This design was run with modified .lib files in place of the original ASAP7 PDK's. Gate delays, capacitances and power were changed (see the excerpt below), so these are not the results of the original ASAP7. The PDK's .lef, .gds and wire RC files are unchanged.

**config.mk**
```make
export PLATFORM = asap7
export DESIGN_NAME = cfa_grad_scheduler_flat
export DESIGN_NICKNAME = d
export VERILOG_FILES = /design/src/rtl/cfa_grad_scheduler_if.sv /design/src/rtl/cfa_grad_scheduler.sv /design/src/flat_wrapper.sv
export SDC_FILE = /design/constraint.sdc
export NUM_CORES = 1
export LEC_CHECK = 0
export ABC_AREA = 0
export BUFFER_PORTS_ARGS = -buffer_cell BUFx2_ASAP7_75t_R
export CELL_PAD_IN_SITES_DETAIL_PLACEMENT = 1
export CELL_PAD_IN_SITES_GLOBAL_PLACEMENT = 1
export CORE_AREA = 1.5 1.5 22.7 22.9
export CORNER = WC
export CTS_CLUSTER_SIZE = 20
export DETAILED_ROUTE_END_ITERATION = 16
export DIE_AREA = 0 0 24.2 24.4
export PLACE_DENSITY_LB_ADDON = 0.25
export SLEW_MARGIN = 0
export SYNTH_ARGS = -nofsm -noshare
export SYNTH_HDL_FRONTEND = slang
export SYNTH_SLANG_ARGS = --single-unit
export WC_NLDM_LIB_FILES = /design/modified/asap7sc7p5t_AO_RVT_SS_nldm_211120.lib /design/modified/asap7sc7p5t_INVBUF_RVT_SS_nldm_220122.lib /design/modified/asap7sc7p5t_OA_RVT_SS_nldm_211120.lib /design/modified/asap7sc7p5t_SIMPLE_RVT_SS_nldm_211120.lib /design/modified/asap7sc7p5t_SEQ_RVT_SS_nldm_220123.lib
```
**constraint.sdc**
```tcl
# times in ps, capacitances in fF
create_clock -name clk -period 285 [get_ports clk]
set_clock_uncertainty 10 [all_clocks]
set_input_delay 14.25 -clock clk [delete_from_list [all_inputs] [get_ports clk]]
set_output_delay 14.25 -clock clk [all_outputs]
set_load 0.5 [all_outputs]
```
**src/rtl/cfa_grad_scheduler_if.sv**
```systemverilog
// Pixel, gradient-unit and result handshake bundle for cfa_grad_scheduler.
// master = scheduler side, slave = line buffer / gradient unit / consumer side.
interface cfa_grad_scheduler_if #(
  parameter int ROW_W = 9,
  parameter int COL_W = 10
);
  logic             frame_start;
  logic             pix_valid;
  logic             pix_ready;
  logic             win_start;
  logic [7:0]       grad_hs;
  logic [7:0]       grad_vs;
  logic [7:0]       grad_hf;
  logic [7:0]       grad_vf;
  logic             out_valid;
  logic             out_ready;
  logic [31:0]      out_grad;
  logic [ROW_W-1:0] out_row;
  logic [COL_W-1:0] out_col;
  logic             out_last;
  logic             busy;
  logic             frame_done;

  modport master (
    input  frame_start, pix_valid, grad_hs, grad_vs, grad_hf, grad_vf, out_ready,
    output pix_ready, win_start, out_valid, out_grad, out_row, out_col, out_last,
           busy, frame_done
  );

  modport slave (
    output frame_start, pix_valid, grad_hs, grad_vs, grad_hf, grad_vf, out_ready,
    input  pix_ready, win_start, out_valid, out_grad, out_row, out_col, out_last,
           busy, frame_done
  );
endinterface

```
**src/rtl/cfa_grad_scheduler.sv**
```systemverilog
// Frame sequencer for the 5x5 CFA gradient unit: issues one start per interior window,
// tags it with its centre, captures gradients GRAD_LAT cycles later into a credit-guarded FIFO.
module cfa_grad_scheduler #(
  parameter int IMG_W      = 640,
  parameter int IMG_H      = 480,
  parameter int COL_W      = 10,
  parameter int ROW_W      = 9,
  parameter int GRAD_LAT   = 3,
  parameter int FIFO_DEPTH = 4
) (
  input logic                 clk,
  input logic                 rst,
  cfa_grad_scheduler_if.master bus
);
  localparam int PTR_W = $clog2(FIFO_DEPTH);
  localparam int CNT_W = PTR_W + 1;
  localparam logic [COL_W-1:0] COL_LAST = COL_W'(IMG_W - 1);
  localparam logic [ROW_W-1:0] ROW_LAST = ROW_W'(IMG_H - 1);
  localparam logic [CNT_W:0]   CREDITS  = (CNT_W + 1)'(FIFO_DEPTH);

  typedef enum logic [1:0] {IDLE, RUN, DRAIN, DONE} state_t;

  typedef struct packed {
    logic [ROW_W-1:0] row;
    logic [COL_W-1:0] col;
    logic             last;
  } tag_t;

  typedef struct packed {
    logic [31:0] grad;
    tag_t        tag;
  } entry_t;

  state_t           state, state_nxt;
  logic [ROW_W-1:0] row;
  logic [COL_W-1:0] col;
  logic [CNT_W-1:0] inflight;
  logic [CNT_W-1:0] fifo_count;
  logic [PTR_W-1:0] wr_ptr, rd_ptr;
  entry_t           mem [FIFO_DEPTH];
  logic [GRAD_LAT:0] tag_vld;
  tag_t             tag_pipe [GRAD_LAT+1];
  entry_t           head;

  logic win_pix, last_pix, has_credit, accept, issue, push, pop;

  assign win_pix    = (row >= ROW_W'(4)) && (col >= COL_W'(4));
  assign last_pix   = (row == ROW_LAST) && (col == COL_LAST);
  // inflight + fifo_count is the number of results already promised a FIFO slot
  assign has_credit = ({1'b0, fifo_count} + {1'b0, inflight}) < CREDITS;
  assign accept     = bus.pix_valid && bus.pix_ready;
  assign issue      = accept && win_pix;
  assign push       = tag_vld[GRAD_LAT];
  assign pop        = bus.out_valid && bus.out_ready;

  assign bus.pix_ready  = (state == RUN) && (!win_pix || has_credit);
  assign bus.win_start  = tag_vld[0];
  assign bus.busy       = (state != IDLE);
  assign bus.frame_done = (state == DONE);

  assign head          = mem[rd_ptr];
  assign bus.out_valid = (fifo_count != '0);
  assign bus.out_grad  = bus.out_valid ? head.grad     : '0;
  assign bus.out_row   = bus.out_valid ? head.tag.row  : '0;
  assign bus.out_col   = bus.out_valid ? head.tag.col  : '0;
  assign bus.out_last  = bus.out_valid ? head.tag.last : 1'b0;

  always_comb begin
    state_nxt = state;
    case (state)
      IDLE:    if (bus.frame_start) state_nxt = RUN;
      RUN:     if (accept && last_pix) state_nxt = DRAIN;
      DRAIN:   if (inflight == '0 && fifo_count == '0) state_nxt = DONE;
      DONE:    state_nxt = IDLE;
      default: state_nxt = IDLE;
    endcase
  end

  always_ff @(posedge clk) begin
    if (rst) begin
      state      <= IDLE;
      row        <= '0;
      col        <= '0;
      inflight   <= '0;
      fifo_count <= '0;
      wr_ptr     <= '0;
      rd_ptr     <= '0;
      tag_vld    <= '0;
    end else begin
      state <= state_nxt;
      if (state == IDLE && bus.frame_start) begin
        row <= '0;
        col <= '0;
      end else if (accept) begin
        if (col == COL_LAST) begin
          col <= '0;
          row <= last_pix ? '0 : row + ROW_W'(1);
        end else begin
          col <= col + COL_W'(1);
        end
      end
      tag_vld    <= {tag_vld[GRAD_LAT-1:0], issue};
      inflight   <= inflight + CNT_W'(issue) - CNT_W'(push);
      fifo_count <= fifo_count + CNT_W'(push) - CNT_W'(pop);
      if (push) wr_ptr <= wr_ptr + PTR_W'(1);
      if (pop)  rd_ptr <= rd_ptr + PTR_W'(1);
    end
  end

  // Payload registers carry no reset; their valid bits above qualify them.
  always_ff @(posedge clk) begin
    tag_pipe[0] <= '{row: row - ROW_W'(2), col: col - COL_W'(2), last: last_pix};
    for (int i = 1; i <= GRAD_LAT; i++) begin
      tag_pipe[i] <= tag_pipe[i-1];
    end
    if (push) begin
      mem[wr_ptr] <= '{grad: {bus.grad_hs, bus.grad_vs, bus.grad_hf, bus.grad_vf},
                       tag:  tag_pipe[GRAD_LAT]};
    end
  end

  fifo_no_overflow: assert property (@(posedge clk) disable iff (rst)
    !(push && fifo_count == CNT_W'(FIFO_DEPTH)));

endmodule

```
**src/flat_wrapper.sv**
```systemverilog
// flat-port wrapper written by rule: the top's interface ports become plain ports
module cfa_grad_scheduler_flat 
#(
  parameter int IMG_W      = 640,
  parameter int IMG_H      = 480,
  parameter int COL_W      = 10,
  parameter int ROW_W      = 9,
  parameter int GRAD_LAT   = 3,
  parameter int FIFO_DEPTH = 4
)
  (clk, rst, bus_frame_start, bus_pix_valid, bus_grad_hs, bus_grad_vs, bus_grad_hf, bus_grad_vf, bus_out_ready, bus_pix_ready, bus_win_start, bus_out_valid, bus_out_grad, bus_out_row, bus_out_col, bus_out_last, bus_busy, bus_frame_done);
  cfa_grad_scheduler_if #(.ROW_W(ROW_W), .COL_W(COL_W)) bus_i ();
  input logic clk;
  input logic rst;
  input wire logic [$bits(bus_i.frame_start)-1:0] bus_frame_start;
  input wire logic [$bits(bus_i.pix_valid)-1:0] bus_pix_valid;
  input wire logic [$bits(bus_i.grad_hs)-1:0] bus_grad_hs;
  input wire logic [$bits(bus_i.grad_vs)-1:0] bus_grad_vs;
  input wire logic [$bits(bus_i.grad_hf)-1:0] bus_grad_hf;
  input wire logic [$bits(bus_i.grad_vf)-1:0] bus_grad_vf;
  input wire logic [$bits(bus_i.out_ready)-1:0] bus_out_ready;
  output wire logic [$bits(bus_i.pix_ready)-1:0] bus_pix_ready;
  output wire logic [$bits(bus_i.win_start)-1:0] bus_win_start;
  output wire logic [$bits(bus_i.out_valid)-1:0] bus_out_valid;
  output wire logic [$bits(bus_i.out_grad)-1:0] bus_out_grad;
  output wire logic [$bits(bus_i.out_row)-1:0] bus_out_row;
  output wire logic [$bits(bus_i.out_col)-1:0] bus_out_col;
  output wire logic [$bits(bus_i.out_last)-1:0] bus_out_last;
  output wire logic [$bits(bus_i.busy)-1:0] bus_busy;
  output wire logic [$bits(bus_i.frame_done)-1:0] bus_frame_done;
  assign bus_i.frame_start = bus_frame_start;
  assign bus_i.pix_valid = bus_pix_valid;
  assign bus_i.grad_hs = bus_grad_hs;
  assign bus_i.grad_vs = bus_grad_vs;
  assign bus_i.grad_hf = bus_grad_hf;
  assign bus_i.grad_vf = bus_grad_vf;
  assign bus_i.out_ready = bus_out_ready;
  assign bus_pix_ready = bus_i.pix_ready;
  assign bus_win_start = bus_i.win_start;
  assign bus_out_valid = bus_i.out_valid;
  assign bus_out_grad = bus_i.out_grad;
  assign bus_out_row = bus_i.out_row;
  assign bus_out_col = bus_i.out_col;
  assign bus_out_last = bus_i.out_last;
  assign bus_busy = bus_i.busy;
  assign bus_frame_done = bus_i.frame_done;
  cfa_grad_scheduler #(.IMG_W(IMG_W), .IMG_H(IMG_H), .COL_W(COL_W), .ROW_W(ROW_W), .GRAD_LAT(GRAD_LAT), .FIFO_DEPTH(FIFO_DEPTH)) u_core (.clk(clk), .rst(rst), .bus(bus_i));
endmodule
```
**asap7_excerpts/config.mk**
```make
# Some lines of asap7/config.mk
# A value set with ?= is a default, which the design's own settings replace.
export DONT_USE_CELLS          = *x1p*_ASAP7* *xp*_ASAP7*
export DONT_USE_CELLS          += SDF* ICG*
export IO_PLACER_H             ?= M4
export IO_PLACER_V             ?= M5
export PLACE_DENSITY ?= 0.60
export MIN_ROUTING_LAYER       ?= M2
export MIN_CLK_ROUTING_LAYER   ?= M4
export MAX_ROUTING_LAYER       ?= M7
```
**asap7_excerpts/tech.lef**
```lef
# Some lines of asap7/lef/asap7_tech_1x_201209.lef
LAYER M2
  TYPE ROUTING ;
  DIRECTION HORIZONTAL ;
  WIDTH 0.018 ;
  PITCH 0.045 0.036 ;
END M2
LAYER M3
  TYPE ROUTING ;
  DIRECTION VERTICAL ;
  PITCH 0.036 ;
  WIDTH 0.018 ;
END M3
LAYER M4
  TYPE ROUTING ;
  DIRECTION HORIZONTAL ;
  PITCH 0.048 ;
  WIDTH 0.024 ;
END M4
LAYER M5
  TYPE ROUTING ;
  DIRECTION VERTICAL ;
  PITCH 0.048 ;
  WIDTH 0.024 ;
END M5
LAYER M6
  TYPE ROUTING ;
  DIRECTION HORIZONTAL ;
  PITCH 0.064 ;
  WIDTH 0.032 ;
END M6
LAYER M7
  TYPE ROUTING ;
  DIRECTION VERTICAL ;
  PITCH 0.064 ;
  WIDTH 0.032 ;
  TYPE ROUTING ;
  DIRECTION VERTICAL ;
END M7
# Some lines of asap7/lef/asap7sc7p5t_28_R_1x_220121a.lef
SITE asap7sc7p5t
  CLASS CORE ;
  SIZE 0.054 BY 0.270 ;
END asap7sc7p5t
```
**asap7_excerpts/setRC.tcl**
```tcl
# Some lines of asap7/setRC.tcl
# Resistance in kohm and capacitance in fF, per um of wire. Final timing uses extracted values instead.
set_layer_rc -layer M2 -resistance 4.62311E-02 -capacitance 1.84542E-01
set_layer_rc -layer M3 -resistance 3.63251E-02 -capacitance 1.53955E-01
set_layer_rc -layer M4 -resistance 2.03083E-02 -capacitance 1.89434E-01
set_layer_rc -layer M5 -resistance 1.93005E-02 -capacitance 1.71593E-01
set_layer_rc -layer M6 -resistance 1.18619E-02 -capacitance 1.76146E-01
set_layer_rc -layer M7 -resistance 1.25311E-02 -capacitance 1.47030E-01
set_wire_rc -signal -resistance 3.23151E-02 -capacitance 1.73323E-01
set_wire_rc -clock -resistance 5.13971E-02 -capacitance 1.44549E-01
```
**asap7_excerpts/modified/cells.lib**
```liberty
/* modified .lib: these are not the original PDK's values */
/* Excerpt of the modified library that the flow read. It holds, for a selection of cell families,
   the type with the most instances after synthesis of run 1. Some cells of the worst setup path
   after layout of run 1 are included. Delay tables are given for some arcs of that path, cut to the
   rows and columns near its slews and loads. The other tables are samples, cut to their first index
   points. All files have the units and conditions of the first. Everything else is left out. */
/* /design/modified/asap7sc7p5t_AO_RVT_SS_nldm_211120.lib (modified) */
library (asap7sc7p5t_AO_RVT_SS_nldm_211120) {
  delay_model : table_lookup;
  capacitive_load_unit (1,ff);
  leakage_power_unit : "1pW";
  time_unit : "1ps";
  voltage_unit : "1V";
  nom_voltage : 0.63;
  lu_table_template (delay_template_7x7_x1) {
    variable_1 : input_net_transition;
    variable_2 : total_output_net_capacitance;
  }
  cell (AO21x1_ASAP7_75t_R) {
    area : 0.08748;
    leakage_power () {
      value : 2297.62;
    }
    pin (Y) {
      direction : output;
      function : "(A1 * A2) + (B)";
      max_capacitance : 46.08;
      timing () {
        related_pin : "A1";
        timing_sense : positive_unate;
        timing_type : combinational;
        cell_rise (delay_template_7x7_x1) {
          index_1 ("5, 10");
          index_2 ("0.72, 1.44");
          values ( \
            "23.0586, 27.9653", \
            "24.2386, 29.1482" \
          );
        }
      }
    }
    pin (A1) {
      direction : input;
      capacitance : 0.473346;
      rise_capacitance : 0.473346;
      fall_capacitance : 0.466495;
    }
    pin (A2) {
      direction : input;
      capacitance : 0.485992;
      rise_capacitance : 0.485773;
      fall_capacitance : 0.485992;
    }
    pin (B) {
      direction : input;
      capacitance : 0.48681;
      rise_capacitance : 0.483314;
      fall_capacitance : 0.48681;
    }
  }
}
/* /design/modified/asap7sc7p5t_INVBUF_RVT_SS_nldm_220122.lib (modified) */
library (asap7sc7p5t_INVBUF_RVT_SS_nldm_211120) {
  lu_table_template (delay_template_7x7_x1) {
    variable_1 : input_net_transition;
    variable_2 : total_output_net_capacitance;
  }
  cell (BUFx12f_ASAP7_75t_R) {
    area : 0.26244;
    pin (Y) {
      direction : output;
      function : "A";
      max_capacitance : 368.64;
      timing () {
        related_pin : "A";
        timing_sense : positive_unate;
        timing_type : combinational;
        cell_fall (delay_template_7x7_x1) {
          index_1 ("40, 80");
          index_2 ("11.52, 23.04");
          values ( \
            "32.7567, 37.6043", \
            "41.1839, 46.2669" \
          );
        }
      }
    }
    pin (A) {
      direction : input;
      capacitance : 1.82766;
      rise_capacitance : 1.82766;
      fall_capacitance : 1.82685;
    }
  }
  cell (BUFx2_ASAP7_75t_R) {
    area : 0.0729;
    leakage_power () {
      value : 2508.25;
    }
    pin (Y) {
      direction : output;
      function : "A";
      max_capacitance : 92.16;
    }
    pin (A) {
      direction : input;
      capacitance : 0.42546;
      rise_capacitance : 0.42546;
      fall_capacitance : 0.425355;
    }
  }
  cell (INVx1_ASAP7_75t_R) {
    area : 0.04374;
    leakage_power () {
      value : 622.299;
    }
    pin (Y) {
      direction : output;
      function : "!A";
      max_capacitance : 46.08;
      timing () {
        related_pin : "A";
        timing_sense : negative_unate;
        timing_type : combinational;
        cell_rise (delay_template_7x7_x1) {
          index_1 ("5, 10");
          index_2 ("0.72, 1.44");
          values ( \
            "7.65074, 11.2599", \
            "9.01323, 12.6473" \
          );
        }
      }
    }
    pin (A) {
      direction : input;
      capacitance : 0.682944;
      rise_capacitance : 0.682944;
      fall_capacitance : 0.682172;
    }
  }
}
/* /design/modified/asap7sc7p5t_OA_RVT_SS_nldm_211120.lib (modified) */
library (asap7sc7p5t_OA_RVT_SS_nldm_211120) {
  lu_table_template (delay_template_7x7_x1) {
    variable_1 : input_net_transition;
    variable_2 : total_output_net_capacitance;
  }
  power_lut_template (power_template_7x7_x1) {
    variable_1 : input_transition_time;
    variable_2 : total_output_net_capacitance;
  }
  cell (OA211x2_ASAP7_75t_R) {
    area : 0.11664;
    leakage_power () {
      value : 2783.45;
    }
    pin (Y) {
      direction : output;
      function : "(A1 * B * C) + (A2 * B * C)";
      max_capacitance : 92.16;
      timing () {
        related_pin : "A2";
        timing_sense : positive_unate;
        timing_type : combinational;
        cell_fall (delay_template_7x7_x1) {
          index_1 ("20, 40");
          index_2 ("1.44, 2.88");
          values ( \
            "35.6679, 39.8167", \
            "39.6098, 43.7583" \
          );
        }
      }
      internal_power () {
        related_pin : "C";
        when : "(!A1 * A2 * B)";
        rise_power (power_template_7x7_x1) {
          index_1 ("5, 10, 20");
          index_2 ("1.44, 2.88");
          values ( \
            "0.184581, 0.189418", \
            "0.183713, 0.188564", \
            "0.182185, 0.187421" \
          );
        }
      }
    }
    pin (A1) {
      direction : input;
      capacitance : 0.461568;
      rise_capacitance : 0.459055;
      fall_capacitance : 0.461568;
    }
    pin (A2) {
      direction : input;
      capacitance : 0.491031;
      rise_capacitance : 0.491031;
      fall_capacitance : 0.490572;
    }
    pin (B) {
      direction : input;
      capacitance : 0.372241;
      rise_capacitance : 0.372241;
      fall_capacitance : 0.367134;
    }
    pin (C) {
      direction : input;
      capacitance : 0.382659;
      rise_capacitance : 0.382659;
      fall_capacitance : 0.375634;
    }
  }
  cell (OA21x2_ASAP7_75t_R) {
    area : 0.10206;
    pin (Y) {
      direction : output;
      function : "(A1 * B) + (A2 * B)";
      max_capacitance : 92.16;
      timing () {
        related_pin : "A2";
        timing_sense : positive_unate;
        timing_type : combinational;
        cell_fall (delay_template_7x7_x1) {
          index_1 ("10, 20");
          index_2 ("1.44, 2.88, 5.76");
          values ( \
            "25.5078, 29.1079, 35.0164", \
            "27.3681, 30.9716, 36.8759" \
          );
        }
      }
    }
    pin (A1) {
      direction : input;
      capacitance : 0.523265;
      rise_capacitance : 0.518498;
      fall_capacitance : 0.523265;
    }
    pin (A2) {
      direction : input;
      capacitance : 0.553782;
      rise_capacitance : 0.553782;
      fall_capacitance : 0.552988;
    }
    pin (B) {
      direction : input;
      capacitance : 0.54224;
      rise_capacitance : 0.54224;
      fall_capacitance : 0.536058;
    }
  }
}
/* /design/modified/asap7sc7p5t_SIMPLE_RVT_SS_nldm_211120.lib (modified) */
library (asap7sc7p5t_SIMPLE_RVT_SS_nldm_211120) {
  lu_table_template (delay_template_7x7_x1) {
    variable_1 : input_net_transition;
    variable_2 : total_output_net_capacitance;
  }
  power_lut_template (power_template_7x7_x1) {
    variable_1 : input_transition_time;
    variable_2 : total_output_net_capacitance;
  }
  cell (AND2x2_ASAP7_75t_R) {
    area : 0.08748;
    leakage_power () {
      value : 2348.8;
    }
    pin (Y) {
      direction : output;
      function : "(A * B)";
      max_capacitance : 92.16;
      timing () {
        related_pin : "A";
        timing_sense : positive_unate;
        timing_type : combinational;
        cell_rise (delay_template_7x7_x1) {
          index_1 ("5, 10, 20");
          index_2 ("1.44, 2.88");
          values ( \
            "15.8657, 19.0469", \
            "16.6652, 19.8449", \
            "18.134, 21.3037" \
          );
        }
      }
    }
    pin (A) {
      direction : input;
      capacitance : 0.465396;
      rise_capacitance : 0.465396;
      fall_capacitance : 0.45464;
    }
    pin (B) {
      direction : input;
      capacitance : 0.510004;
      rise_capacitance : 0.509484;
      fall_capacitance : 0.510004;
    }
  }
  cell (FAx1_ASAP7_75t_R) {
    area : 0.20412;
    leakage_power () {
      value : 3132.74;
    }
    pin (CON) {
      direction : output;
      function : "(!A * !B) + (!A * !CI) + (!B * !CI)";
      max_capacitance : 46.08;
      timing () {
        related_pin : "A";
        timing_sense : negative_unate;
        timing_type : combinational;
        cell_rise (delay_template_7x7_x1) {
          index_1 ("5, 10, 20");
          index_2 ("0.72, 1.44, 2.88");
          values ( \
            "25.251, 33.329, 49.3494", \
            "26.726, 34.8287, 50.8874", \
            "29.3314, 37.4629, 53.5066" \
          );
        }
      }
    }
    pin (SN) {
      direction : output;
      function : "(A * B * !CI) + (A * !B * CI) + (!A * B * CI) + (!A * !B * !CI)";
      max_capacitance : 46.08;
    }
    pin (A) {
      direction : input;
      capacitance : 1.39558;
      rise_capacitance : 1.39558;
      fall_capacitance : 1.39284;
    }
    pin (B) {
      direction : input;
      capacitance : 1.52701;
      rise_capacitance : 1.52616;
      fall_capacitance : 1.52701;
    }
    pin (CI) {
      direction : input;
      capacitance : 1.15876;
      rise_capacitance : 1.15494;
      fall_capacitance : 1.15876;
    }
  }
  cell (NAND2x1_ASAP7_75t_R) {
    area : 0.08748;
    leakage_power () {
      value : 826.119;
    }
    pin (Y) {
      direction : output;
      function : "(!A) + (!B)";
      max_capacitance : 46.08;
      timing () {
        related_pin : "A";
        timing_sense : negative_unate;
        timing_type : combinational;
        cell_rise (delay_template_7x7_x1) {
          index_1 ("5, 10, 20");
          index_2 ("0.72, 1.44, 2.88");
          values ( \
            "8.90676, 11.731, 17.2604", \
            "9.8851, 12.7336, 18.2859", \
            "11.9901, 14.8213, 20.3738" \
          );
        }
      }
      internal_power () {
        related_pin : "B";
        rise_power (power_template_7x7_x1) {
          index_1 ("5, 10, 20");
          index_2 ("0.72, 1.44, 2.88");
          values ( \
            "0.123867, 0.127742, 0.13056", \
            "0.11878, 0.123631, 0.126991", \
            "0.11483, 0.117446, 0.122345" \
          );
        }
      }
    }
    pin (A) {
      direction : input;
      capacitance : 0.841658;
      rise_capacitance : 0.841658;
      fall_capacitance : 0.812102;
    }
    pin (B) {
      direction : input;
      capacitance : 0.841244;
      rise_capacitance : 0.84116;
      fall_capacitance : 0.841244;
    }
  }
  cell (NOR2x1_ASAP7_75t_R) {
    area : 0.08748;
    leakage_power () {
      value : 1839.44;
    }
    pin (Y) {
      direction : output;
      function : "(!A * !B)";
      max_capacitance : 46.08;
      timing () {
        related_pin : "A";
        timing_sense : negative_unate;
        timing_type : combinational;
        cell_rise (delay_template_7x7_x1) {
          index_1 ("5, 10");
          index_2 ("0.72, 1.44");
          values ( \
            "11.0163, 14.6899", \
            "12.3057, 16.0065" \
          );
        }
      }
    }
    pin (A) {
      direction : input;
      capacitance : 0.742762;
      rise_capacitance : 0.721343;
      fall_capacitance : 0.742762;
    }
    pin (B) {
      direction : input;
      capacitance : 0.754967;
      rise_capacitance : 0.754967;
      fall_capacitance : 0.753605;
    }
  }
  cell (OR3x1_ASAP7_75t_R) {
    area : 0.08748;
    leakage_power () {
      value : 949.375;
    }
    pin (Y) {
      direction : output;
      function : "(A) + (B) + (C)";
      max_capacitance : 46.08;
      timing () {
        related_pin : "A";
        timing_sense : positive_unate;
        timing_type : combinational;
        cell_rise (delay_template_7x7_x1) {
          index_1 ("5, 10, 20");
          index_2 ("0.72, 1.44");
          values ( \
            "11.5505, 14.4766", \
            "12.5976, 15.5381", \
            "14.6858, 17.6108" \
          );
        }
      }
    }
    pin (A) {
      direction : input;
      capacitance : 0.532704;
      rise_capacitance : 0.532704;
      fall_capacitance : 0.531986;
    }
    pin (B) {
      direction : input;
      capacitance : 0.495576;
      rise_capacitance : 0.48918;
      fall_capacitance : 0.495576;
    }
    pin (C) {
      direction : input;
      capacitance : 0.496081;
      rise_capacitance : 0.487415;
      fall_capacitance : 0.496081;
    }
  }
  cell (XNOR2x2_ASAP7_75t_R) {
    area : 0.16038;
    leakage_power () {
      value : 2591.17;
    }
    pin (Y) {
      direction : output;
      function : "(A * B) + (!A * !B)";
      max_capacitance : 92.16;
      timing () {
        related_pin : "A";
        timing_sense : positive_unate;
        timing_type : combinational;
        when : "B";
        cell_rise (delay_template_7x7_x1) {
          index_1 ("5, 10, 20");
          index_2 ("1.44, 2.88, 5.76");
          values ( \
            "21.9136, 25.9578, 32.9454", \
            "22.823, 26.8686, 33.8569", \
            "24.6155, 28.6536, 35.6441" \
          );
        }
      }
    }
    pin (A) {
      direction : input;
      capacitance : 1.04654;
      rise_capacitance : 1.0456;
      fall_capacitance : 1.04654;
    }
    pin (B) {
      direction : input;
      capacitance : 0.996198;
      rise_capacitance : 0.996198;
      fall_capacitance : 0.897432;
    }
  }
}
/* /design/modified/asap7sc7p5t_SEQ_RVT_SS_nldm_220123.lib (modified) */
library (asap7sc7p5t_SEQ_RVT_SS_nldm_220123) {
  lu_table_template (delay_template_7x7) {
    variable_1 : input_net_transition;
    variable_2 : total_output_net_capacitance;
  }
  power_lut_template (passive_power_template_7x1) {
    variable_1 : input_transition_time;
  }
  cell (DFFHQNx1_ASAP7_75t_R) {
    area : 0.2916;
    leakage_power () {
      value : 3966.78;
    }
    pin (QN) {
      direction : output;
      function : "IQN";
      max_capacitance : 46.08;
    }
    pin (CLK) {
      direction : input;
      capacitance : 0.366243;
      rise_capacitance : 0.366185;
      fall_capacitance : 0.366243;
      internal_power () {
        when : "(!D * !QN)";
        fall_power (passive_power_template_7x1) {
          index_1 ("5, 10");
          values ( \
            "0.43325, 0.431231" \
          );
        }
      }
    }
    pin (D) {
      direction : input;
      capacitance : 0.430275;
      rise_capacitance : 0.430275;
      fall_capacitance : 0.425299;
    }
    ff (IQN,IQNN) {
      clocked_on : "CLK";
      next_state : "!D";
    }
  }
  cell (DFFHQNx3_ASAP7_75t_R) {
    area : 0.32076;
    pin (QN) {
      direction : output;
      function : "IQN";
      max_capacitance : 92.16;
      timing () {
        related_pin : "CLK";
        timing_sense : non_unate;
        timing_type : rising_edge;
        cell_fall (delay_template_7x7) {
          index_1 ("10, 20, 40");
          index_2 ("2.88, 5.76");
          values ( \
            "73.3168, 81.5463", \
            "75.6875, 83.9045", \
            "80.2745, 88.4836" \
          );
        }
      }
    }
    pin (CLK) {
      direction : input;
      capacitance : 0.366929;
      rise_capacitance : 0.366929;
      fall_capacitance : 0.366419;
    }
    pin (D) {
      direction : input;
      capacitance : 0.430533;
      rise_capacitance : 0.430533;
      fall_capacitance : 0.425535;
    }
    ff (IQN,IQNN) {
      clocked_on : "CLK";
      next_state : "!D";
    }
  }
}
```
The following results are with the modified .lib, not the original.
The excerpt's cells in the synthesized netlist of run 1
{"cell_type": "DFFHQNx1", "count": 325, "area_um2": 94.770}
{"cell_type": "INVx1", "count": 190, "area_um2": 8.311}
{"cell_type": "NAND2x1", "count": 155, "area_um2": 13.559}
{"cell_type": "AO21x1", "count": 136, "area_um2": 11.897}
{"cell_type": "AND2x2", "count": 119, "area_um2": 10.410}
{"cell_type": "OA211x2", "count": 107, "area_um2": 12.480}
{"cell_type": "OA21x2", "count": 99, "area_um2": 10.104}
{"cell_type": "BUFx2", "count": 94, "area_um2": 6.853}
{"cell_type": "NOR2x1", "count": 75, "area_um2": 6.561}
{"cell_type": "XNOR2x2", "count": 23, "area_um2": 3.689}
{"cell_type": "OR3x1", "count": 17, "area_um2": 1.487}
{"cell_type": "FAx1", "count": 2, "area_um2": 0.408}
{"cell_type": "other types (18)", "count": 125, "area_um2": 14.099}
{"cell_type": "all cells", "count": 1467, "area_um2": 194.628}

Worst setup path after layout of run 1, arc by arc
Loads are pin plus wire capacitance. Wire resistance can move a delay away from a plain table lookup.
{"block": "layout_path_start", "path_kind": "register to output", "launch_clock_arrival_ps": 113.1}
{"cell_type": "DFFHQNx3", "pins": "CLK -> QN", "edges": "rise -> fall", "input_wire_delay_ps": 0.0, "input_slew_ps": 16.3, "fanout": 2, "output_load_fF": 4.61, "arc_delay_ps": 79.5, "t_out_ps": 192.7}
{"cell_type": "BUFx12f", "pins": "A -> Y", "edges": "fall -> fall", "input_wire_delay_ps": 0.6, "input_slew_ps": 40.2, "fanout": 9, "output_load_fF": 12.77, "arc_delay_ps": 32.5, "t_out_ps": 225.7}
{"cell_type": "BUFx6f", "pins": "A -> Y", "edges": "fall -> fall", "input_wire_delay_ps": 2.5, "input_slew_ps": 18.8, "fanout": 13, "output_load_fF": 10.56, "arc_delay_ps": 29.6, "t_out_ps": 257.7}
{"cell_type": "OA211x2", "pins": "A2 -> Y", "edges": "fall -> fall", "input_wire_delay_ps": 1.6, "input_slew_ps": 22.8, "fanout": 1, "output_load_fF": 0.71, "arc_delay_ps": 34.1, "t_out_ps": 293.4}
{"cell_type": "OA21x2", "pins": "A2 -> Y", "edges": "fall -> fall", "input_wire_delay_ps": 0.1, "input_slew_ps": 14.0, "fanout": 1, "output_load_fF": 1.35, "arc_delay_ps": 26.0, "t_out_ps": 319.5}
{"cell_type": "BUFx2", "pins": "A -> Y", "edges": "fall -> fall", "input_wire_delay_ps": 0.3, "input_slew_ps": 11.8, "fanout": 1, "output_load_fF": 1.09, "arc_delay_ps": 23.9, "t_out_ps": 343.7}
{"block": "layout_capture", "t_arrival_ps": 343.8, "required_ps": 260.8, "slack_ps": -83.1}

The following results are with the modified .lib, not the original.
==> results of run 1 <==
power by group:
group / total (W) / internal, W / switching (W)
logic: 0.000688 / 0.000413 / 0.000272
registers: 0.00109 / 0.00107 / 0.0000199
clock network: 0.000659 / 0.000333 / 0.000326
total: 0.00244 / 0.00182 / 0.000618
layer usage:
metal / routed length (um) / vias up / GRT usage
M1: - / 5337 / -
M3: 1965 / 442 / 0.1731
M4: 284 / 116 / 0.02403
M2: 1706 / 7197 / 0.1912
M7: 0 / - / 0
M6: 0 / 0 / 0
M5: 127 / 0 / 0.01818
how the worst min path moves through the flow:
stage	from	end	depth (start not counted)
6_report	bus_grad_hs[5]	u_core.mem[1][49]	6
3_3_place_gp	u_core.tag_pipe[1][0]	u_core.tag_pipe[2][0]	1
4_1_cts	bus_out_ready	flip-flop	6
5_1_grt	bus_grad_hs[5]	u_core.mem[1][49]	6
2_1_floorplan	bus_grad_vf[0]	u_core.mem[0][20]	1
3_5_place_dp	u_core.tag_pipe[1][0]	u_core.tag_pipe[2][0]	1
through the flow:
stage / setup slack (ps) / cells
after floorplan: -36.65 / 1467
after global placement: -9.786 / 1704
after detailed placement: -13.05 / 1704
after CTS: -88.44 / 1952
after global routing: -101.5 / 1959
final: -83.07 / 1959
cell usage after synthesis:
master,count,area [um^2]
AO21x1,136,11.90
AO22x1,1,0.1312
XOR2x2,3,0.4811
OAI21x1,8,0.9331
NOR2x1,75,6.561
BUFx6f,3,0.4374
OR5x1,3,0.3499
OA21x2,99,10.10
AND5x1,1,0.1166
NAND3x1,3,0.4811
AND3x1,23,2.012
AND4x1,5,0.5103
OR4x1,5,0.5103
XNOR2x2,23,3.689
AND2x2,119,10.41
AOI22x1,1,0.1458
OR2x2,7,0.6124
FAx1,2,0.4082
DFFHQNx1,325,94.77
AOI21x1,47,5.482
AO221x1,1,0.1458
OR3x1,17,1.487
AOI211x1,2,0.3499
OA211x2,107,12.48
NAND2x1,155,13.56
INVx1,190,8.311
BUFx2,94,6.853
BUFx3,7,0.6124
NOR3x1,4,0.6415
OAI22x1,1,0.1458
cells in the final DEF (no fill, tap or decap), types with 74 or more instances in the layout:
cell type,Yosys,layout
AND2x2,119,117
AO21x1,136,134
BUFx2,94,225
BUFx3,7,97
DFFHQNx1,325,324
INVx1,190,195
NAND2x1,155,155
NOR2x1,75,74
OA211x2,107,107
OA21x2,99,99
logic make-up (layout without fill, tap and decap cells):
group,Yosys count,in the layout,synth area share
AO/OA/AOI/OAI,403,403,0.2148
XOR/XNOR,26,26,0.02142
adder cells (fa/ha/maj),2,2,0.002098
buffers and inverters,294,630,0.08330
flip-flops,325,325,0.4869
AND/OR/NAND/NOR,417,417,0.1914
worst reg2reg max path, stage delays in order (launching register included):
cell and delay (ps):
DFFHQNx1 51, BUFx3 25, OAI22x1 10, AO21x2 40, BUFx6f 24, BUFx6f 20, AO21x2 47, BUFx6f 31
OAI21x1 12, AND4x1 25
timing repair:
| action | 4_1_cts | 5_1_grt |
|---|---|---|
| gates cloned | 5 | 0 |
| hold endpoints to repair | 165 | 1 |
| setup buffers | 10 | 8 |
| setup endpoints to repair | 62 | 92 |
| gates resized for setup | 91 | 29 |
| pin swaps | 22 | 36 |
| hold buffers | 159 | 1 |
flip-flops by register name, indices dropped and copies added (netlist names), named ones only:
name	cells
u_core.mem	208
u_core.tag_pipe	80
u_core.col	10
u_core.row	9
u_core.tag_vld	4
u_core.fifo_count	3
u_core.inflight	3
u_core.rd_ptr	2
u_core.state	2
u_core.wr_ptr	2
final cells by class:
class,count,area [um^2]
multi-input combinational,848,84.49
tap,156,4.549
clock buffer,60,8.792
inverter,190,8.384
clock inverter,14,0.6853
sequential,325,94.80
timing repair buffer,366,33.96
fill,3054,210.1
==> impl_summary.md, run 1 <==
Outcome
The flow ran to the end, but the final reports show violations. The checks that failed: setup timing.

Clocking
Clock-pin slew was measured on the worst setup and hold paths at 17 ps. The clock sink total is between 300 and 400. The clock network latency to the later pin of the worst-skew pair is between 100 and 150 ps.

The clock tree synthesis step divided the H-tree into 2 levels. The number of buffers on the longest clock path is 3. The clock tree root buffer cell is BUFx4.

Counting the buffers created by CTS gives 43. TritonCTS built the clock tree.

Placement
In this run the tool buffered the top-level ports with between 90 and 100 buffer cells. Routability-driven placement finished with a final weighted congestion of 0.5343. The placed wire-length estimate after detailed placement is around 2400 um.

The placed standard-cell area is approximately 210 um^2.

Timing
The accumulated negative setup slack is -4515 ps. Setup repair after global routing could not meet its margin everywhere. Setup violations remaining at the end of the flow were counted as 76.

The post-route fraction of the period consumed by the critical path is 1.291. Based on the critical path, the design can be clocked at up to around 2700 MHz. For the pin with the worst max-slew slack, the measured transition is roughly 85 ps. The post-route worst hold slack is about 11 ps. The smallest clock period supported by the final layout is computed as 368.1 ps.

The count of endpoints failing hold in the final timing report was 0. The number of slew-limit violations in the final report is 0. The worst slew slack as a fraction of its limit is 0.7356. In the post-route analysis, the smallest setup slack over all paths is -83.07 ps.

Drt
The number of vias per cell after detailed routing is ~6.7. The total wire length after detailed routing is 4083 um. The count of antenna-violating nets left after detailed routing is 0. The detailed-router iteration count before antenna repair is 5.

The vias after detailed routing is 13092. After detailed routing, the average wire length per cell comes to about 2.1 um. The number of remaining DRC errors is 0. The first routing iteration left 228 violations.

Setup path
The maximum fanout encountered on the critical timing path is 13. The critical path goes through BUFx12f, BUFx6f, OA211x2, OA21x2, BUFx2. Data on the critical path arrives at its endpoint at ~340 ps. The critical path's slowest cell is DFFHQNx3. The setup slack of the worst register-to-register path is -25 ps.

The launch point of the worst reg-to-reg path is u_core.fifo_count[1]. The largest stage delay on the critical path is around 80 ps. The worst setup path endpoint is bus_out_grad[31]. The endpoint of the worst-slack reg-to-reg timing path is u_core.col[7]. Together, buffers and inverters on the worst path number 3.

The number of cells on the worst reg-to-reg path is 9. The class of the most critical setup path is flip-flop to output pin. The required time at the worst-slack endpoint is roughly 260 ps.

The worst setup path is captured at an output pin. The logic depth of the worst path, buffers included is 5. The nature of the critical path startpoint is a flip-flop. In this design, the largest share of critical-path delay is due to buffers and inverters.

Logic synthesis
The count of unique library cells instantiated by Yosys is 30. The netlist area before placement is roughly 200 um^2. For this run, the number of Yosys warnings is 1. The post-synthesis net count is approximately 1500. The synthesized area per cell is 0.1327 um^2. After synthesis the netlist holds a flip-flop and latch count of 325. The count of mapped cells out of synthesis is roughly 1500. For this run, the register share of the synthesized area comes to 0.4869.

Cells and area
The core utilization of the finished layout is 0.5286. Of the cells placed in the final design, the portion with a size suffix greater than 1 is 0.4448. Compared with the post-synthesis result, the final layout area differs by 21.08%. The net count of the finished layout is between 1500 and 2000. The final design instance area without fill is roughly 240 um^2.

0 antenna diodes ended up in the layout.

Pwr
For this design the static power due to leakage is ~4200 nW. The sum of internal, switching and leakage power is 0.002439 W. In this run the power density over the cells is slightly above 10000 mW/mm^2.

VDD sags by at most approximately 3.8 mV.

GRT
Across every metal layer, demand over resource in global routing totals 0.08368. The first global-routing pass estimated between 6000 and 7000 um of wire. After global routing the overflow that remains totals 0. Entering global routing, the biggest net connects 53 pins. The number of global-route vias before repair came to ~13000.

Min path
The tightest min-delay check is of the input port to flip-flop type.

Floorplan
The die is 24.40 um tall. In this run the count of I/O pins placed on the die edge is 94. The cell row count is a little under 80. The die covers about 590 um^2.

From left edge to right edge, the die measures between 20 and 25 um. The initial standard-cell utilization of the core is 0.4366. The region available for standard cell placement spans about 450 um^2.

Run
The count of max-cap constraint violations is 0.
No activity file was read; power rests on OpenSTA's default activity.
==> run 2, diff against run 1 <==
- GPL_TIMING_DRIVEN: default -> 0
The following results are with the modified .lib, not the original.
==> run 2 against run 1 <==
  * Sequential cell count unchanged
  * First-iteration DRC count down 17%
  * The flow still finishes with violations (setup timing)
  * Critical path type unchanged
  * Fmax decreased by 1.2%
  * Die area stayed put
  * Critical endpoint is now bus_out_col[0]
  * Utilization increased by 0.29 points
  * Register-to-register slack lost 32 ps
  * Cell count rose by 2.0%
  * Global-route usage up 0.38 points
  * Routed wire length is 8.5% higher
  * Highest routed layer unchanged
  * Worst setup slack worse by 4.4 ps
  * Sequential power about the same
==> impl_summary.md, run 2 (synthesis results as in run 1) <==
Pwr
The reported leakage power is ~4200 nW. IR analysis of the VDD net gives a maximum drop of around 4.2 mV. For this design the ratio of total power to cell area is a little over 10000 mW/mm^2.

Timing
Setup violations remaining at the end of the flow were counted as 78. Setup repair after global routing could not meet its margin everywhere. The number of slew-limit violations in the final report is 0. The post-route fraction of the period consumed by the critical path is 1.307. The count of endpoints failing hold in the final timing report was 0.

The post-route worst hold slack is between 8 and 9 ps. Subtracting the final worst setup slack from the clock period gives 372.5 ps. Once routing completed, OpenROAD measured the worst setup slack at -87.49 ps.

The fmax is between 2000 and 3000 MHz. At the pin with the least slew margin, the transition time is between 80 and 90 ps. The worst slew slack as a fraction of its limit is 0.7283.

Clocking
The clock reaches the later pin of the worst-skew pair after about 110 ps. TritonCTS built the clock tree. CTS placed an instance of BUFx4 at the clock tree root. The clock sink total is about 330. Buffers inserted during clock tree synthesis total between 40 and 50.

The H-tree was split into 2 levels. The number of buffers on the longest clock path is 3. The clock-pin slew of the registers on the worst-case setup and hold paths is 17 ps.

Outcome
The flow ran to the end, but the final reports show violations. The final reports fail on setup timing.

Placement
The worst setup timing slack at the placement stage is -64.90 ps. The congestion estimate from routability-driven global placement came to 0.5470. In this run, placement finished with an instance count of approximately 1700. The placed wire-length estimate after detailed placement is around 2800 um. The number of buffer cells added on primary ports is 93.

Cells and area
The register with the highest flop count is u_core.mem. In the final layout, the registers with the most flip-flops are u_core.mem: 208 flops, u_core.tag_pipe: 80 flops, u_core.col: 10 flops. The filler cells instantiated in the layout total 3058. For this run, the post-layout net count is 1849. The number of antenna repair diodes is 0.

The count of placed standard cells in the final layout, fillers left out is around 2000. The library cell used most frequently in the layout, excluding fill and tap cells, is DFFHQNx1. The library cells used most frequently in the layout, excluding fill and tap cells, are DFFHQNx1 (324), BUFx2 (284), INVx1 (194). The share of cells above drive strength 1 is 0.4569.

The layout overhead on the synthesized area is 21.75%. The core utilization of the finished layout is 0.5316. The register with the most flip-flops in the layout has roughly 210 of them.

Min path
The worst hold path belongs to the class input port to flip-flop.

Setup path
The type of destination of the critical path is an output pin. The nature of the critical path startpoint is a flip-flop. For the worst setup path, the data required time is 261 ps.

Data on the critical path arrives at its endpoint at about 350 ps. By startpoint and endpoint, the worst setup path is classified as flip-flop to output pin. The maximum fanout encountered on the critical timing path is 10.

Run
The tool flagged a number of max-cap violations equal to 0.

Floorplan
The initialized floorplan defines between 70 and 80 standard-cell rows. The initial standard-cell utilization of the core is 0.4366. The x dimension of the die is roughly 24 um. The chip height is approximately 24 um.

The die covers 590.5 um^2. In this run the count of I/O pins placed on the die edge is between 90 and 100. The placeable core region is about 450 um^2.

Drt
Dividing the detail-routed wire length by the instance count gives ~2.2 um. The first TritonRoute pass finished after 4 iterations. The number of remaining DRC errors is 0. Wires add up to approximately 4400 um. Dividing the detail-routed via count by the number of cells gives roughly 6.8. Detailed routing inserted a total of around 14000 vias. Once detail routing completed, the nets flagged for antenna violations numbered 0. The DRC violation total after the first TritonRoute iteration is 190.

GRT
The total overflow left after global routing is 0. The number of global-route vias before repair is 12842. The global routing usage summed across all routing layers is 0.08745. The first global-routing pass estimated approximately 6700 um of wire. The maximum number of pins on one net before global-route repair is 12.
## run 2: cell type report
cell class              count  area, um^2  share of cell area
flip-flops and latches    325       94.78              0.4000
repair buffers            302       23.95              0.1011
inverters                 190       8.354             0.03525
multi-input cells         848       84.08              0.3548
clock buffers              70       10.26             0.04331
well taps                 156       4.549             0.01920
plain buffers             100       10.59             0.04467
clock inverters             8      0.3937            0.001661
## run 2: worst max-delay path, stage by stage (launching register included)
cell,delay [ps]
DFFHQNx1,50
BUFx6f,30
BUFx12f,28
BUFx4f,32
OA211x2,35
OA21x2,28
BUFx2,24
## run 2: metrics by stage
step	power, W	area [um^2]	setup TNS, ps
after floorplan	0.001526	194.9	-125.3
after global placement	0.001684	206.2	-5581
after detailed placement	0.001688	206.2	-6016
after CTS	0.002437	229.6	-5339
after global routing	0.002539	237.0	-6303
final	0.002449	237.0	-5130
## run 2: layer usage
metal  global-route usage  vias up  part of all wire  routed length [um]
M7                      0        -                 0                   0
M6                      0        0                 0                   0
M5                0.02063        0             0.028                 126
M4                0.01921      104             0.065                 290
M3                 0.1826      546              0.49                2181
M2                 0.2016     7439              0.41                1831
M1                      -     5414                 -                   -
## run 2: final timing paths
check / startpoint / to / slack [ps] / cells after the start
setup reg to reg: u_core.fifo_count[1] / u_core.inflight[2] / -57 / 10
setup / recovery: flip-flop / bus_out_col[0] / -87 / 6
hold reg to reg: u_core.tag_pipe[2][10] / u_core.tag_pipe[3][10] / 25 / 1
hold / removal: bus_grad_vs[6] / u_core.mem[0][42] / 9 / 6
## run 2: repair_timing
item | in CTS | in global routing
setup buffers | 2 | 59
hold buffers | 148 | 0
pin swaps | 6 | 34
hold endpoints to repair | 165 | 0
resized for setup | 78 | 59
endpoints found under the setup margin | 275 | 261
## run 2: power breakdown
group	switching, W	total [W]	internal [W]	leakage, nW
sequential	0.0000195	0.00109	0.00107	1180
combinational	0.000263	0.000642	0.000376	2750
clock	0.000330	0.000716	0.000385	253
total	0.000613	0.00245	0.00183	4180
==> run 3, diff against run 2 <==
- CORE_AREA: 1.5 1.5 22.7 22.9 -> 1 1 22.2 22.4
- CTS_CLUSTER_SIZE: 20 -> default
- DIE_AREA: 0 0 24.2 24.4 -> 0 0 23.2 23.4
- PLACE_DENSITY_LB_ADDON: 0.25 -> 0.1
The following results are with the modified .lib, not the original.
==> run 3 against run 2 <==
  * The flow still finishes with violations (setup timing)
  * Power shrank 1.2%
  * Cell count shrank 0.35%
  * Sequential share of layout area decreased by 0.13 points
  * Via count decreased by 2.0%
  * Highest routed layer unchanged
==> impl_summary.md, run 3 (synthesis results as in run 1) <==
Timing
Of the available clock period, the critical path in the final layout requires 1.326. Setup violations remaining at the end of the flow were counted as 76. Hold timing on the final database bottoms out at a slack of 8.307 ps. For this run, the top clock speed supported by timing is 2646 MHz. The worst slew slack as a fraction of its limit is 0.7423. The smallest clock period supported by the final layout is computed as between 300 and 400 ps. For the pin with the worst max-slew slack, the measured transition is approximately 82 ps.

The count of endpoints failing hold in the final timing report came to 0. The worst path setup slack after routing is -92.93 ps. Setup repair after global routing could not meet its margin everywhere. The number of slew-limit violations in the final report is 0.

Min path
The depth of the worst hold-timing path is 7. The worst hold path belongs to the class input port to flip-flop. In this run the most critical hold path is launched from rst. The worst hold path terminates at u_core.col[3].

Cells and area
In the final layout, the share of cells above drive strength 1 is 0.4521. The most frequent standard cell in the layout excluding fill and tap cells is DFFHQNx1. The layout filler cell count is 3075. The register with the highest flop count is u_core.mem.

The largest registers in the layout are u_core.mem: 208 flops, u_core.tag_pipe: 80 flops, u_core.col: 10 flops. The layout overhead on the synthesized area is 22.15%. The top cell types in the final layout, fill and taps aside, are DFFHQNx1 (324), BUFx2 (246), INVx1 (199). The number of antenna repair diodes is 0. The register with the most flip-flops in the layout has 208 of them.

The post-layout net count is between 1500 and 2000.

Pwr
The maximum resistive drop on vdd is 4.242 mV. The reported leakage power is approximately 4300 nW. The sum of internal, switching and leakage power is 0.002420 W.

The ratio of total power to cell area is around 10000 mW/mm^2.

Drt
Dividing the detail-routed wire length by the instance count gives 2.153 um. The number of remaining DRC errors is 0. After detailed routing, the total wire length is around 4300 um. The detail route stage leaves a number of antenna-violating nets equal to 0. The top routing layer in use is M5. The detailed-router iteration count before antenna repair is 4. The total length of routed M4 wires is between 200 and 300 um. The wire length on M3 is roughly 2000 um.

In the final routing, the length of wire on M2 measures between 1500 and 2000 um. The number of vias per cell after detailed routing is 6.644. The detailed router placed 13234 vias in this run. The DRC violation total after the first TritonRoute iteration is between 150 and 200.

Clocking
Clock-pin slew was measured on the worst setup and hold paths at roughly 17 ps. The clock reaches the later pin of the worst-skew pair after 117 ps. The clock tree synthesis step divided the H-tree into 2 levels. CTS saw 325 sinks.

The number of buffers on the longest clock path is 3. The TritonCTS clock tree is done. Buffers inserted during clock tree synthesis total 43. The cell sitting at the root of the clock tree is a BUFx4.

Setup path
The nature of the critical path startpoint is a flip-flop. The required time at the worst-slack endpoint is 261 ps. The worst path buffer plus inverter count is 4. By instance count, the cell type seen most on the critical path is BUFx6f.

Of all nets on the critical path, the largest fanout is 6. On the worst path, the slowest cell contributes a delay of 61 ps. In this run the critical register-to-register path is launched from u_core.fifo_count[0]. The signal on the critical path passes through BUFx6f, BUFx12f, BUFx6f, NAND2x1, OA211x2, OA21x2, BUFx2. The logic depth of the worst path, buffers included is 7.

The worst setup path is captured at an output pin. The setup slack of the worst register-to-register path is -35 ps. In this design, the largest share of critical-path delay is due to buffers and inverters. The endpoint of the worst-slack reg-to-reg timing path is u_core.inflight[2]. STA puts the critical path data arrival time at 354 ps. The number of cells on the worst reg-to-reg path is 9.

The critical path in this run is classified as flip-flop to output pin. The critical path's slowest cell is DFFHQNx1.

Run
The count of max-cap constraint violations is 0.

GRT
The maximum number of pins on one net before global-route repair is 12. Summed over all layers, the global routing overflow is 0. The wire length of the first global-routing pass is ~6500 um. The number of global-route vias before repair was 12539. The global routing usage summed across all routing layers is 0.09258.

Floorplan
The placeable core region is 445.8 um^2. The initial standard-cell utilization of the core is 0.4366. Row generation in the floorplan step produced 78 rows.

94 I/O pins were placed. In this run the horizontal extent of the chip is about 23 um. The die area is 542.9 um^2. Measured along the y axis, the die boundary spans ~23 um.

Outcome
The flow ran to the end, but the final reports show violations. The checks that failed: setup timing.

Placement
Detailed placement ended at an HPWL of between 2000 and 3000 um. The weighted congestion reported at the end of routability-driven placement is around 0.54. Port buffering added a little over 90 buffers.
## run 3: worst max-delay path by stage
stage                             endpoint  slack (ps)
after floorplan              u_core.row[4]         -37
after global placement       u_core.row[4]         -65
after detailed placement     u_core.row[4]         -64
after CTS                 bus_out_grad[23]         -92
after global routing      bus_out_grad[15]        -109
final                     bus_out_grad[15]         -93
## run 3: cell type report
class	instances	area (um^2)	share of cell area
Clock inverter	14	0.6561	0.002760
Tap cell	156	4.549	0.01913
Multi-Input combinational cell	848	84.23	0.3543
Inverter	190	8.369	0.03520
Clock buffer	59	8.850	0.03723
Timing Repair Buffer	300	24.65	0.1037
Sequential cell	325	94.78	0.3987
Buffer	100	11.65	0.04900
## run 3: worst reg2reg max path, stage by stage, from the launching register on
cell	delay, ps
DFFHQNx1	60
BUFx6f	28
OAI22x1	11
AO21x2	41
OR3x1	23
NOR2x1	15
FAx1	31
XNOR2x2	43
XNOR2x2	28
AND2x2	14
## run 3: power breakdown
part           internal [W]  switching (W)
sequential          0.00107      0.0000208
clock              0.000337       0.000326
combinational      0.000397       0.000264
total               0.00181       0.000610
## run 3: repair_timing
action / CTS / global route
setup endpoints to repair: 275 / 278
hold endpoints to repair: 165 / 0
setup buffers: 2 / 55
gates resized for setup: 76 / 125
hold buffers: 146 / 0
pin swaps: 2 / 49
cloned: 0 / 5
## run 3: through the flow
step | util | TNS (ps) | worst slack, ps | cell area (um^2) | std cells
final | 0.5333 | -4978 | -92.93 | 237.7 | 1992
after global routing | 0.5333 | -6145 | -109.1 | 237.7 | 1992
after CTS | 0.5117 | -5522 | -92.45 | 228.1 | 1937
after detailed placement | 0.4625 | -6637 | -64.22 | 206.2 | 1716
after global placement | 0.4625 | -5970 | -64.90 | 206.2 | 1716
after floorplan | - | -125.3 | -36.65 | 194.9 | 1467
## run 3: per-layer routing
metal,up-vias,GRT usage
M2,7259,0.2225
M4,118,0.02044
M6,0,0
M3,452,0.1864
M1,5405,-
M5,0,0.02235
M7,-,0
